==> src/rtl/serial16_pkg.sv <==
// serial16_pkg
//   Definitions shared by the 16-bit serial link transmitter and receiver:
//   frame state encoding, data width and line levels.
package serial16_pkg;

   localparam int DATA_BITS = 16;

   localparam logic START_LEVEL = 1'b0;
   localparam logic STOP_LEVEL  = 1'b1;
   localparam logic IDLE_LEVEL  = 1'b1;

   // PARITY is part of the shared encoding even when a build leaves it unused
   typedef enum logic [2:0] {
      IDLE,
      START,
      DATA,
      PARITY,
      STOP
   } state_t;

endpackage

==> src/rtl/serial_tx16_bit_timer.sv <==
// bit_timer
//   Counts clock cycles within one serial bit period and pulses tick on the
//   last cycle of the period, then wraps to zero.
// Ports:
//   clk    in   clock, rising edge
//   reset  in   asynchronous active-high reset
//   clear  in   hold the count at zero (no tick while asserted)
//   tick   out  one-cycle pulse when the count reaches CLKS_PER_BIT-1
module bit_timer #(
   parameter int unsigned CLKS_PER_BIT = 4
) (
   input  logic clk,
   input  logic reset,
   input  logic clear,
   output logic tick
);

   localparam logic [15:0] LAST = 16'(CLKS_PER_BIT - 1);

   logic [15:0] cnt;

   assign tick = !clear && (cnt == LAST);

   always_ff @(posedge clk or posedge reset) begin
      if (reset)
         cnt <= '0;
      else if (clear || tick)
         cnt <= '0;
      else
         cnt <= cnt + 16'd1;
   end

endmodule

==> src/rtl/serial_tx16.sv <==
// serial_tx16
//   Transmit end of the 16-bit serial link. Accepts a word on a valid/ready
//   interface and sends start bit (low), 16 data bits LSB first, optional
//   even-parity bit and stop bit (high) on tx.
//   Build option: define SERIAL_TX16_PARITY_EN to add the parity bit.
// Ports:
//   clk       in   clock, rising edge
//   reset     in   asynchronous active-high reset
//   in[15:0]  in   word to send, sampled on accept
//   in_valid  in   producer has a word
//   in_ready  out  idle and able to accept (decoded from state)
//   tx        out  serial line, registered, idles high
//   busy      out  frame in progress, registered
module serial_tx16
   import serial16_pkg::*;
#(
   parameter int unsigned CLKS_PER_BIT = 4
) (
   input  logic        clk,
   input  logic        reset,
   input  logic [15:0] in,
   input  logic        in_valid,
   output logic        in_ready,
   output logic        tx,
   output logic        busy
);

   state_t                 state, state_n;
   logic [DATA_BITS-1:0]   shreg, shreg_n;
   logic [3:0]             idx, idx_n;
   logic                   tx_n, busy_n;
   logic                   tick, clear;
`ifdef SERIAL_TX16_PARITY_EN
   logic                   par, par_n;
`endif

   // Timer held at zero while idle so each frame starts a fresh bit period
   assign clear = (state == IDLE);

   bit_timer #(
      .CLKS_PER_BIT(CLKS_PER_BIT)
   ) u_timer (
      .clk   (clk),
      .reset (reset),
      .clear (clear),
      .tick  (tick)
   );

   assign in_ready = (state == IDLE);

   always_ff @(posedge clk or posedge reset) begin
      if (reset) begin
         state <= IDLE;
         shreg <= '0;
         idx   <= '0;
         tx    <= IDLE_LEVEL;
         busy  <= 1'b0;
`ifdef SERIAL_TX16_PARITY_EN
         par   <= 1'b0;
`endif
      end else begin
         state <= state_n;
         shreg <= shreg_n;
         idx   <= idx_n;
         tx    <= tx_n;
         busy  <= busy_n;
`ifdef SERIAL_TX16_PARITY_EN
         par   <= par_n;
`endif
      end
   end

   always_comb begin
      state_n = state;
      shreg_n = shreg;
      idx_n   = idx;
`ifdef SERIAL_TX16_PARITY_EN
      par_n   = par;
`endif
      case (state)
         IDLE: begin
            if (in_valid) begin
               state_n = START;
               shreg_n = in;
               idx_n   = '0;
`ifdef SERIAL_TX16_PARITY_EN
               par_n   = ^in;
`endif
            end
         end
         START: begin
            if (tick) state_n = DATA;
         end
         DATA: begin
            if (tick) begin
               if (idx == 4'(DATA_BITS - 1)) begin
`ifdef SERIAL_TX16_PARITY_EN
                  state_n = PARITY;
`else
                  state_n = STOP;
`endif
               end else begin
                  shreg_n = shreg >> 1;
                  idx_n   = idx + 4'd1;
               end
            end
         end
`ifdef SERIAL_TX16_PARITY_EN
         PARITY: begin
            if (tick) state_n = STOP;
         end
`endif
         STOP: begin
            if (tick) state_n = IDLE;
         end
         default: state_n = IDLE;
      endcase

      // Outputs are registered from the next-state values so tx/busy change
      // on the same edge as the state they describe
      busy_n = (state_n != IDLE);
      case (state_n)
         START:   tx_n = START_LEVEL;
         DATA:    tx_n = shreg_n[0];
`ifdef SERIAL_TX16_PARITY_EN
         PARITY:  tx_n = par_n;
`endif
         STOP:    tx_n = STOP_LEVEL;
         default: tx_n = IDLE_LEVEL;
      endcase
   end

endmodule

==> config.mk <==
export PLATFORM = ihp-sg13g2
export DESIGN_NAME = serial_tx16
export DESIGN_NICKNAME = d
export VERILOG_FILES = /design/src/rtl/serial16_pkg.sv /design/src/rtl/serial_tx16_bit_timer.sv /design/src/rtl/serial_tx16.sv
export SDC_FILE = /design/constraint.sdc
export NUM_CORES = 1
export LEC_CHECK = 0
export BUFFER_PORTS_ARGS = -buffer_cell sg13g2_buf_2
export CAP_MARGIN = 0
export CORE_MARGIN = 20
export CORE_UTILIZATION = 45
export DETAILED_ROUTE_END_ITERATION = 10
export PLACE_DENSITY = 0.75
export SYNTH_ARGS = -nofsm -noshare
export SYNTH_HDL_FRONTEND = slang
export SYNTH_SLANG_ARGS = --single-unit
==> constraint.sdc <==
create_clock -name clk -period 1.5 [get_ports clk]
set_input_delay 0.3 -clock clk [delete_from_list [all_inputs] [get_ports clk]]
set_output_delay 0.3 -clock clk [all_outputs]
set_load 0.05 [all_outputs]
# After elaboration in Yosys (flattened, before gate mapping)
# Index checks and enable logic that the tools add are counted.
# classes
n_mux,16
n_reduce_logical,7
add_sub_neg,2
n_eq_ne,10
# ops
op,n
two-way mux 16 bit,4
case mux 16 bit (2 select lines),1
"adder 16 x 1 -> 16 bit, second input constant",1
"== test 16 x 2 -> 1 bit, second input constant",1
two-way mux 3 bit,5
two-way mux 4 bit,3
case mux 3 bit (4 select lines),1
case mux 4 bit (2 select lines),1
"== test 3 x 1 -> 1 bit, second input constant",2
"== test 3 x 2 -> 1 bit, second input constant",2
"adder 4 x 1 -> 4 bit, second input constant",1
"== test 4 bit, second input constant",1
"inequality test 2 bit, second input constant",2
AND reduction 4 bit,1
"== test 3 bit, second input constant",1
logical NOT 3 bit,1
nonzero test 3 bit,1
"inequality test 2 x 1 -> 1 bit, second input constant",1
case mux 1 bit (2 select lines),1
nonzero test 2 bit,1
logical AND 1 bit,1
logical NOT 1 bit,1
logical OR 1 bit,1
# word_totals
reg_bits,41
in_bits,19
elab_cells,42
out_inout_bits,3

# Depth between registers and ports, before layout
# Gate-level depths: netlist of the first run.
# logic_depth
depth_word,7
mapped_depth,7
depth_no_buf,5

# Modules after synthesis
# Synthesis of the first run repeated with hierarchy kept, for this count alone.
# unflattened
cells_unflattened,210
hier_area_um2,3619.1
# modules_own_cells
module,cells_per_inst,instances,area_per_inst_um2
serial_tx16,126,1,2145.8
bit_timer,84,1,1473.3

# Worst setup path before layout of the first run
# Ideal clock, no wire load.
# synth_path
path_kind,register to register
start,register state[0]
end,register shreg[10]
stages_incl_launch_ff,8
arrival_time_ns,1.328
t_required_ns,1.372
setup_time_ns,0.128
setup_slack_ns,0.044
path_cell_list,dfrbpq_1 -> or2_1 -> nor2_1 -> and2_1 -> buf_1 -> buf_1 -> a22oi_1 -> o21ai_1
# synth_via
elab_chain_cells,5
word_cells_on_any_way,10
cone_classes,eq/ne (4); mux (1); reduce/logical (5)
# synth_rtl
item,line,source
from (decl),serial_tx16.sv:28,"state_t state, state_n;"
from (signal assigned),serial_tx16.sv:62,state <= state_n;
logical NOT 3 bit (*),-,
via in_ready,serial_tx16.sv:23,"output logic in_ready,"
logical NOT 1 bit,serial_tx16_bit_timer.sv:22,assign tick = !clear && (cnt == LAST);
logical AND 1 bit,serial_tx16_bit_timer.sv:22,
inequality test 2 x 1 -> 1 bit (no line),-,
AND reduction 4 bit (no line),-,
to (signal assigned),serial_tx16.sv:63,shreg <= shreg_n;
to (decl),serial_tx16.sv:29,"logic [DATA_BITS-1:0] shreg, shreg_n;"
# The timed path passes the listed nets; every way through them passes the cells marked *.
# A chain may end at the register's enable or synchronous reset.

# Final worst setup path of the first run
# layout_path
start,register u_timer.cnt[6]
end,register shreg[11]
# layout_via
elab_chain_cells,4
# layout_rtl
item,line,source
from (decl),serial_tx16_bit_timer.sv:20,logic [15:0] cnt;
from (signal assigned),serial_tx16_bit_timer.sv:30,cnt <= cnt + 16'd1;
== test 16 x 2 -> 1 bit,serial_tx16_bit_timer.sv:22,
logical AND 1 bit,serial_tx16_bit_timer.sv:22,
inequality test 2 x 1 -> 1 bit (no line),-,
AND reduction 4 bit (no line),-,
# Every way passes these cells.

==> results.py, run 1 <==
metrics = {
    "global_routing": {
        "grtUsagemetal2": 0.122,
        "first_global_vias": 1606,
        "grt.overflow.total": 0,
        "global_route_wire_length_before_repair_um": 9090,
        "groute.usage.overall": 0.0501,
        "antenna_found_initial": 0,
        "pin_count_of_the_biggest_net_entering_global_routing": 9,
        "grt_busiest_layer": "Metal2",
        "grtUsagemetal4": 0,
        "gr_metal3_demand_resource": 0.0828,
    },
    "setup_path": {
        "ff_to_ff_path_depth": 6,
        "timing.critical_path.to_type": "flip-flop",
        "worstSetupPathDepth": 6,
        "arrival_ns": 1.47,
        "critical_path.top_delay_family": "simple AND/OR/NAND/NOR gates",
        "critical_path.max_stage_delay_ns": 0.27,
        "combined_buffer_and_inverter_count_along_the_critical_path": 1,
        "timing.rr.start": "u_timer.cnt[6]$_DFF_PP0_",
        "r2r_end": "shreg[11]$_DFFE_PP0P_",
        "worst_setup_path_class": "reg -> reg",
        "critical_path.cell_chain": "nor4_1, and4_1, and3_1, buf_1, a22oi_1, o21ai_1",
        "worstSetupStartpointType": "flip-flop",
        "worst-r2r-setup-slack_ns": 0.13,
        "critPathMaxFanout": 8,
        "crit_path_top_delay_cell": "sg13g2_and4_1",
        "required_ns": 1.60,
    },
    "synthesis": {
        "synth-simple-area-share": 0.192,
        "post_syn_instances": 209,
        "synth_nets": 228,
        "synth_top_cells_by_area": "sg13g2_dfrbpq_1, sg13g2_o21ai_1, sg13g2_a22oi_1",
        "synth.most_common_cell": "sg13g2_dfrbpq_1",
        "synth_compound_gate_area_share": 0.126,
        "synthesis.yosys.warnings": 1,
        "synth_area_per_cell_um2": 17.2,
        "synth_common_cells": "sg13g2_dfrbpq_1, sg13g2_inv_1, sg13g2_o21ai_1, sg13g2_nor2_1, sg13g2_a22oi_1",
        "synth.mux.area_fraction": 0.00505,
        "synth_top_cell_by_area": "sg13g2_dfrbpq_1",
        "ys_seq_elements": 41,
        "netlist-cell-type-count": 27,
        "yosysSeqAreaShare": 0.559,
        "synth-xor-area-share": 0.0606,
        "main_combinational_cell_family_by_area_after_synthesis": "simple AND/OR/NAND/NOR gates",
        "synth_top_cell_area_share": 0.559,
        "synth_top_flop_cell": "sg13g2_dfrbpq_1",
        "synthesis.area_mm2": 0.00359,
    },
    "route": {
        "drt-total-wl_um": 5600,
        "drt-initial-drc-count": 36,
        "vias_per_cell": 5.86,
        "antenna_left": 0,
        "detail_route.first_pass.iterations": 4,
        "metal2_length_um": 3000,
        "wl_metal4_um": 49,
        "wl_metal3_um": 2550,
        "wl_cell_um": 21.6,
        "drcViolationCount": 0,
        "route.vias.total": 1517,
    },
    "pwr": {
        "p_leak_nw": 225,
        "power.total_mw": 3.19,
        "p_switching_mw": 0.815,
        "powerDensity_mw_per_mm2": 792,
        "comb_power_share": 0.209,
        "seqPwrFrac": 0.637,
        "internal_power_mw": 2.38,
        "power.switching_fraction": 0.255,
        "clockPowerShare": 0.154,
        "vdd_drop_max_uv": 5840,
    },
    "final_layout": {
        "instances_no_fill": 259,
        "design.final.nets": 273,
        "drive_above_1_share": 0.158,
        "antenna_cells": 0,
        "flow.area_growth_from_synthesis_pct": 12.3,
    },
    "clocking": {
        "cts-resized-gates": 0,
        "buffer_count_from_post_cts_setup_fixing": 0,
        "clock_tree.root_cell": "sg13g2_buf_4",
        "clock_buffers_created_by_tritoncts": 9,
        "clkSinkCount": 41,
        "cts_tree": "done",
        "worstSkewPairLatency_ns": 0.23,
        "ctsLongestPathBuffers": 2,
        "h-tree-depth": 3,
        "cts_hold_repair.buffers": 0,
        "clk_pin_slew_worst_paths_ns": 0.04,
    },
    "min_path": {
        "hold-path-cell-count": 3,
        "hp-class": "in -> reg",
        "hold-path-endpoint": "shreg[15]$_DFFE_PP0P_",
        "hold_path.startpoint": "in[15]",
    },
    "place": {
        "placed_cells_incl_taps": 243,
        "hpwlAfterDp_um": 4300,
        "gp_congestion": 0.483,
        "count_of_buffers_from_port_buffering": 21,
        "detailedPlace.worstSlack_ns": 0.154,
    },
    "floorplanning": {
        "die_area_mm2": 0.0167,
        "core_area_mm2": 0.00738,
        "initial_core_util": 0.486,
        "num_tap_cells": 0,
        "ios": 22,
        "floorplan.die.width_um": 129,
        "die_h_um": 129,
        "rows": 22,
    },
    "sta": {
        "setup_violations": 0,
        "rsz0062_at_grt": "false",
        "number_of_max_fanout_violations_in_the_final_report": 0,
        "final.hold.worst_slack_ns": 0.228,
        "timing.final.max_slew_violations": 0,
        "maxClockFrequency_mhz": 732,
        "timing.max_slew.rel_slack": 0.913,
        "max_slew.worst_pin.slew_ns": 0.217,
        "setup-tns-final_ns": 0,
        "worst_setup_slack_after_layout_ns": 0.133,
        "fin_crit_sh": 0.911,
        "finalCriticalPeriod_ns": 1.37,
        "clock_skew_ns": 0.00723,
        "hold_violations": 0,
    },
    "flow_run": {
        "maxCapViolations": 0,
    },
    "outcome": {
        "run_status": "complete, no violations",
    },
}
## layer usage
| layer | part of all wire | vias to the layer above |
|---|---|---|
| Metal1 | - | 844 |
| Metal4 | 0.0088 | 0 |
| Metal3 | 0.46 | 10 |
| Metal2 | 0.54 | 663 |
| Metal5 | 0 | - |
## per-stage QoR
| stage | cell area, um2 | util |
|---|---|---|
| 6_report | 4030 | 0.546 |
| 5_1_grt | 4030 | 0.546 |
| 4_1_cts | 4030 | 0.546 |
| 3_5_place_dp | 3860 | 0.523 |
| 3_3_place_gp | 3860 | 0.523 |
| 2_1_floorplan | 3590 | - |
## flip-flops by register name, indices dropped and copies added (netlist names)
register	flops
tx	1
u_timer.cnt	16
idx	4
busy	1
shreg	16
state	3
## final cells by class
class / count / area (um2)
Clock buffer: 9 / 131
Multi-Input combinational cell: 136 / 1380
Clock inverter: 7 / 38.1
Timing Repair Buffer: 40 / 336
Sequential cell: 41 / 2010
Fill cell: 412 / 3350
Inverter: 26 / 142
## worst max-delay path by stage
stage,startpoint,end,slack [ns]
6_report,u_timer.cnt[6]$_DFF_PP0_,shreg[11]$_DFFE_PP0P_,0.13
5_1_grt,u_timer.cnt[5]$_DFF_PP0_,shreg[11]$_DFFE_PP0P_,0.02
4_1_cts,u_timer.cnt[5]$_DFF_PP0_,shreg[11]$_DFFE_PP0P_,0.15
3_5_place_dp,u_timer.cnt[5]$_DFF_PP0_,shreg[11]$_DFFE_PP0P_,0.15
3_3_place_gp,u_timer.cnt[5]$_DFF_PP0_,shreg[10]$_DFFE_PP0P_,0.23
2_1_floorplan,state[0]$_DFF_PP0_,shreg[10]$_DFFE_PP0P_,0.04
## power groups by stage
stage	Clock (mW)	Sequential, mW	Combinational [mW]
2_1_floorplan	0	2.03	0.483
3_3_place_gp	0	2.04	0.652
3_5_place_dp	0	2.05	0.668
4_1_cts	0.502	2.03	0.668
6_report	0.492	2.03	0.669
5_1_grt	0.542	2.05	0.747
## placed cells by master (no fill, tap or decap)
| cell type | instances |
|---|---|
| sg13g2_nor2_2 | 5 |
| sg13g2_a21o_1 | 3 |
| sg13g2_and4_1 | 3 |
| sg13g2_nor3_1 | 3 |
| sg13g2_or2_1 | 1 |
| sg13g2_nor4_2 | 1 |
| sg13g2_nand3_1 | 4 |
| sg13g2_xnor2_1 | 5 |
| sg13g2_dfrbpq_1 | 41 |
| sg13g2_a21oi_1 | 2 |
| sg13g2_buf_4 | 9 |
| sg13g2_buf_2 | 25 |
| sg13g2_o21ai_1 | 23 |
| sg13g2_a22oi_1 | 16 |
| sg13g2_buf_1 | 15 |
| sg13g2_or2_2 | 1 |
| sg13g2_xor2_1 | 10 |
| sg13g2_nand4_1 | 9 |
| sg13g2_mux2_1 | 1 |
| sg13g2_nand2b_1 | 3 |
| sg13g2_nand2_1 | 13 |
| sg13g2_a221oi_1 | 1 |
| sg13g2_inv_1 | 33 |
| sg13g2_and2_1 | 7 |
| sg13g2_nor2_1 | 20 |
| sg13g2_nor4_1 | 3 |
| sg13g2_and3_1 | 2 |
## worst min-delay path: cells and delay by family
kind,cells,cell delay (ns)
AOI/OAI and AO/OA,1,0.04
buffers and inverters,1,0.06
and+or+nand+nor,1,0.03
## cells by family (layout without fill, tap and decap cells)
group,Yosys count,after routing
AO/OA/AOI/OAI,45,45
AND/OR/NAND/NOR,75,75
flip-flops,41,41
XOR/XNOR,15,15
buffers and inverters,32,82
multiplexers,1,1
(Power assumes the default switching activity.)
==> run 2, diff against run 1 <==
--- a/config.mk
+++ b/config.mk
@@ -5,12 +5,12 @@
 export SDC_FILE = /design/constraint.sdc
 export NUM_CORES = 1
 export LEC_CHECK = 0
-export BUFFER_PORTS_ARGS = -buffer_cell sg13g2_buf_2
 export CAP_MARGIN = 0
 export CORE_MARGIN = 20
 export CORE_UTILIZATION = 45
 export DETAILED_ROUTE_END_ITERATION = 10
-export PLACE_DENSITY = 0.75
+export DONT_BUFFER_PORTS = 1
+export PLACE_DENSITY = 0.72
 export SYNTH_ARGS = -nofsm -noshare
 export SYNTH_HDL_FRONTEND = slang
 export SYNTH_SLANG_ARGS = --single-unit
==> run 2 against run 1 <==
Flip-flop and latch count unchanged. Critical path depth stayed put. Final cell count shrank 7.3%. Power decreased by 0.99%. Highest routed layer unchanged. Non-clock buffer count shrank 19. Critical path type unchanged. Worst setup slack better by 0.0010 ns. Clock skew down 0.0045 ns.
==> results.py, run 2 (same netlist as run 1, synthesis figures left out) <==
metrics = {
    "outcome": {
        "run_status": "complete, no violations",
    },
    "global_routing": {
        "antenna_found_initial": 0,
        "groute.usage.overall": 0.0492,
        "grt.overflow.total": 0,
        "global_route_wire_length_before_repair_um": 8930,
        "first_global_vias": 1520,
        "pin_count_of_the_biggest_net_entering_global_routing": 9,
    },
    "setup_path": {
        "required_ns": 1.60,
        "critical_path.max_stage_delay_ns": 0.26,
        "crit_path_top_delay_cell": "sg13g2_and4_1",
        "timing.critical_path.to_type": "flip-flop",
        "critPathMaxFanout": 8,
        "arrival_ns": 1.46,
        "combined_buffer_and_inverter_count_along_the_critical_path": 1,
        "worstSetupStartpointType": "flip-flop",
        "critical_path.cell_chain": "nor4_1, and4_1, and3_1, buf_1, a22oi_1, o21ai_1",
        "critical_path.top_delay_family": "simple AND/OR/NAND/NOR gates",
        "worst_setup_path_class": "reg -> reg",
    },
    "place": {
        "count_of_buffers_from_port_buffering": 0,
        "gp_congestion": 0.518,
        "hpwlAfterDp_um": 4250,
        "placed_cells_incl_taps": 224,
    },
    "sta": {
        "max_slew.worst_pin.slew_ns": 0.220,
        "clock_skew_ns": 0.00268,
        "setup-tns-final_ns": 0,
        "finalCriticalPeriod_ns": 1.37,
        "rsz0062_at_grt": "false",
        "setup_violations": 0,
        "timing.final.max_slew_violations": 0,
        "fin_crit_sh": 0.911,
        "maxClockFrequency_mhz": 732,
        "timing.max_slew.rel_slack": 0.912,
        "number_of_max_fanout_violations_in_the_final_report": 0,
        "hold_violations": 0,
    },
    "floorplanning": {
        "floorplan.die.width_um": 129,
        "ios": 22,
        "die_area_mm2": 0.0167,
        "num_tap_cells": 0,
        "rows": 22,
        "core_area_mm2": 0.00738,
        "die_h_um": 129,
        "initial_core_util": 0.486,
    },
    "clocking": {
        "ctsLongestPathBuffers": 2,
        "buffer_count_from_post_cts_setup_fixing": 0,
        "h-tree-depth": 3,
        "cts_hold_repair.buffers": 0,
        "clock_buffers_created_by_tritoncts": 9,
        "clkSinkCount": 41,
        "cts_tree": "done",
        "clock_tree.root_cell": "sg13g2_buf_4",
        "clk_pin_slew_worst_paths_ns": 0.05,
        "worstSkewPairLatency_ns": 0.23,
        "cts-resized-gates": 0,
    },
    "final_layout": {
        "instances_no_fill": 240,
        "fillerInstances": 410,
        "flow.area_growth_from_synthesis_pct": 7.43,
        "biggestRegsByFlops": "shreg x16, u_timer.cnt x16, idx x4",
        "area_of_combinational_cells_with_multiple_inputs_mm2": 0.00138,
        "drive_above_1_share": 0.0833,
        "layout_commonest_cell": "sg13g2_dfrbpq_1",
        "design.final.nets": 254,
        "mostFrequentLayoutCells": "sg13g2_dfrbpq_1, sg13g2_inv_1, sg13g2_o21ai_1",
        "antenna_cells": 0,
        "layout.area.seq_mm2": 0.00201,
    },
    "route": {
        "drt-total-wl_um": 5610,
        "drt-initial-drc-count": 69,
        "vias_per_cell": 6.05,
        "wl_cell_um": 23.4,
        "metal2_length_um": 2910,
        "wl_metal4_um": 13,
        "detail_route.first_pass.iterations": 4,
        "route.vias.total": 1451,
        "wl_metal3_um": 2680,
        "antenna_left": 0,
        "drcViolationCount": 0,
    },
    "flow_run": {
        "maxCapViolations": 0,
    },
    "pwr": {
        "p_leak_nw": 237,
        "powerDensity_mw_per_mm2": 820,
        "vdd_drop_max_uv": 4840,
    },
    "min_path": {
        "hp-class": "in -> reg",
    },
}
run 2: changes by cell type in the layout (fill, tap and decap cells not counted):
cell          previous run  this run
sg13g2_buf_1            15        17
sg13g2_buf_2            25         4
run 2: routing by layer:
| layer | part of all wire | vias to the layer above | track usage |
|---|---|---|---|
| Metal1 | - | 800 | - |
| Metal2 | 0.52 | 646 | 0.112 |
| Metal3 | 0.48 | 5 | 0.0876 |
| Metal4 | 0.0023 | 0 | 0 |
| Metal5 | 0 | - | 0 |
run 2: cell type report:
type / instances / share of cell area
clock buffers: 9 / 0.0339
clock inverters: 7 / 0.00988
inverters: 26 / 0.0367
multi-input cells: 136 / 0.357
flip-flops and latches: 41 / 0.521
repair buffers: 21 / 0.0414
run 2: final timing paths:
check	from	endpoint	slack (ns)	cells after the start
max	u_timer.cnt[6]$_DFF_PP0_	shreg[5]$_DFFE_PP0P_	0.13	6
max reg2reg	u_timer.cnt[6]$_DFF_PP0_	shreg[5]$_DFFE_PP0P_	0.13	6
min reg2reg	shreg[14]$_DFFE_PP0P_	shreg[14]$_DFFE_PP0P_	0.30	2
max in group asynchronous	reset	shreg[12]$_DFFE_PP0P_	0.79	3
min	in[15]	shreg[15]$_DFFE_PP0P_	0.18	2
min in group asynchronous	reset	u_timer.cnt[4]$_DFF_PP0_	0.34	1
run 2: report_power, final:
group          switching (mW)  internal [mW]
Sequential              0.136           1.90
Clock                   0.255          0.234
Combinational           0.412          0.227
run 2: per-stage QoR:
stage	setup slack, ns	hold WS (ns)	area (um2)	utilization	total power [mW]
3_3_place_gp	0.206	0.281	3690	0.500	2.68
3_5_place_dp	0.151	0.295	3690	0.500	2.69
4_1_cts	0.147	0.167	3860	0.522	3.18
5_1_grt	0.0141	0.153	3860	0.522	3.31
6_report	0.134	0.178	3860	0.522	3.16
2_1_floorplan	0.0440	0.263	3590	-	2.51
==> run 3, diff against run 2 <==
==> constraint.sdc (replaced) <==
create_clock -name clk -period 1.6 [get_ports clk]
set_input_delay 0.32 -clock clk [delete_from_list [all_inputs] [get_ports clk]]
set_output_delay 0.32 -clock clk [all_outputs]
set_load 0.05 [all_outputs]
==> run 3 against run 2 <==
Die area unchanged. Routed wire length increased by 1.3%. Fmax decreased by 3.5%. Worst setup slack improved by 0.050 ns. Flip-flop and latch count unchanged. Sequential share of layout area increased by 0.22 points. Final area decreased by 0.42%. Global-route usage increased by 0.21 points. Hold slack improved by 0.016 ns.
==> results.py, run 3 (same netlist as run 1, synthesis figures left out) <==
metrics = {
    "clocking": {
        "buffer_count_from_post_cts_setup_fixing": 0,
        "h-tree-depth": 3,
        "ctsLongestPathBuffers": 2,
        "clock_buffers_created_by_tritoncts": 9,
        "cts-resized-gates": 0,
        "worstSkewPairLatency_ns": 0.23,
        "cts_tree": "done",
        "clkSinkCount": 41,
        "clock_tree.root_cell": "sg13g2_buf_4",
        "cts_hold_repair.buffers": 0,
        "clk_pin_slew_worst_paths_ns": 0.04,
    },
    "place": {
        "count_of_buffers_from_port_buffering": 0,
        "gp_congestion": 0.518,
        "hpwlAfterDp_um": 4190,
        "detailedPlace.worstSlack_ns": 0.204,
    },
    "route": {
        "detail_route.first_pass.iterations": 4,
        "route.vias.total": 1484,
        "vias_per_cell": 6.29,
        "drcViolationCount": 0,
        "drt-initial-drc-count": 78,
        "drt-total-wl_um": 5680,
        "wl_cell_um": 24.1,
        "antenna_left": 0,
    },
    "global_routing": {
        "grt.overflow.total": 0,
        "first_global_vias": 1538,
        "pin_count_of_the_biggest_net_entering_global_routing": 9,
        "groute.usage.overall": 0.0514,
        "global_route_wire_length_before_repair_um": 9270,
        "antenna_found_initial": 0,
    },
    "final_layout": {
        "antenna_cells": 0,
        "biggestRegsByFlops": "shreg x16, u_timer.cnt x16, idx x4",
        "fillerInstances": 424,
        "layout.area.seq_mm2": 0.00201,
        "design.final.nets": 250,
        "area_of_combinational_cells_with_multiple_inputs_mm2": 0.00138,
        "mostFrequentLayoutCells": "sg13g2_dfrbpq_1, sg13g2_inv_1, sg13g2_o21ai_1",
        "layout_commonest_cell": "sg13g2_dfrbpq_1",
        "flow.area_growth_from_synthesis_pct": 6.97,
        "drive_above_1_share": 0.0805,
    },
    "sta": {
        "timing.max_slew.rel_slack": 0.864,
        "clock_skew_ns": 0.00531,
        "setup_violations": 0,
        "timing.final.max_slew_violations": 0,
        "worst_setup_slack_after_layout_ns": 0.184,
        "number_of_max_fanout_violations_in_the_final_report": 0,
        "finalCriticalPeriod_ns": 1.42,
        "rsz0062_at_grt": "false",
        "fin_crit_sh": 0.885,
        "setup-tns-final_ns": 0,
        "hold_violations": 0,
        "max_slew.worst_pin.slew_ns": 0.341,
        "maxClockFrequency_mhz": 706,
    },
    "pwr": {
        "vdd_drop_max_uv": 5830,
        "powerDensity_mw_per_mm2": 774,
        "p_leak_nw": 236,
    },
    "floorplanning": {
        "die_h_um": 129,
        "core_area_mm2": 0.00738,
        "ios": 22,
        "die_area_mm2": 0.0167,
        "rows": 22,
        "floorplan.die.width_um": 129,
        "initial_core_util": 0.486,
        "num_tap_cells": 0,
    },
    "setup_path": {
        "worst_setup_path_class": "reg -> reg",
        "required_ns": 1.70,
        "crit_path_top_delay_cell": "sg13g2_and4_1",
        "critPathMaxFanout": 8,
        "arrival_ns": 1.51,
        "worstSetupStartpointType": "flip-flop",
        "critical_path.cell_chain": "nor4_1, and4_1, and3_1, buf_1, a22oi_1, o21ai_1",
        "timing.critical_path.to_type": "flip-flop",
        "critical_path.max_stage_delay_ns": 0.26,
    },
    "min_path": {
        "hp-class": "in -> reg",
    },
    "outcome": {
        "run_status": "complete, no violations",
    },
    "flow_run": {
        "maxCapViolations": 0,
    },
}
==> run 3: changes by cell type in the layout (fill, tap and decap cells not counted), sizes merged <==
| cell | before | now |
|---|---|---|
| buf | 30 | 26 |
==> run 3: worst paths after layout <==
path                                           from                         to  slack (ns)  cells after the start
max                        u_timer.cnt[8]$_DFF_PP0_       shreg[1]$_DFFE_PP0P_        0.18                      6
min                                          in[15]      shreg[15]$_DFFE_PP0P_        0.19                      2
max reg2reg                u_timer.cnt[8]$_DFF_PP0_       shreg[1]$_DFFE_PP0P_        0.18                      6
min reg2reg                      idx[3]$_DFFE_PP0P_         idx[3]$_DFFE_PP0P_        0.30                      2
max in group asynchronous                     reset  u_timer.cnt[12]$_DFF_PP0_        0.83                      3
min in group asynchronous                     reset       shreg[4]$_DFFE_PP0P_        0.30                      1
==> run 3: routing by layer <==
layer | wire length, um | global-route usage | vias to the layer above
Metal1 | - | - | 801
Metal2 | 2970 | 0.128 | 670
Metal3 | 2640 | 0.0828 | 13
Metal4 | 59 | 0 | 0
Metal5 | 0 | 0 | -
==> run 3: final cells by class <==
cell class	instances	area share
clock inverters	7	0.00992
inverters	26	0.0368
repair buffers	17	0.0373
multi-input cells	136	0.359
flip-flops and latches	41	0.523
clock buffers	9	0.0340
==> run 3: per-stage QoR <==
step	area (um2)	instances	power, mW	hold WS, ns	util
6_report	3840	236	2.97	0.195	0.520
5_1_grt	3840	236	3.11	0.174	0.520
4_1_cts	3840	236	2.99	0.184	0.520
3_5_place_dp	3670	220	2.53	0.284	0.497
3_3_place_gp	3670	220	2.51	0.281	0.497
2_1_floorplan	3590	209	2.35	0.263	-
==> run 3: power breakdown <==
part           internal, mW  total, mW  switching, mW
combinational         0.221      0.601          0.380
sequential             1.78       1.91          0.137
clock                 0.220      0.459          0.239
==> run 3: worst max-delay path: cells and delay by family (launching register included) <==
family	cells	cell delay [ns]
compound gates	2	0.15
buf+inv	1	0.20
flops	1	0.24
simple gates	3	0.69
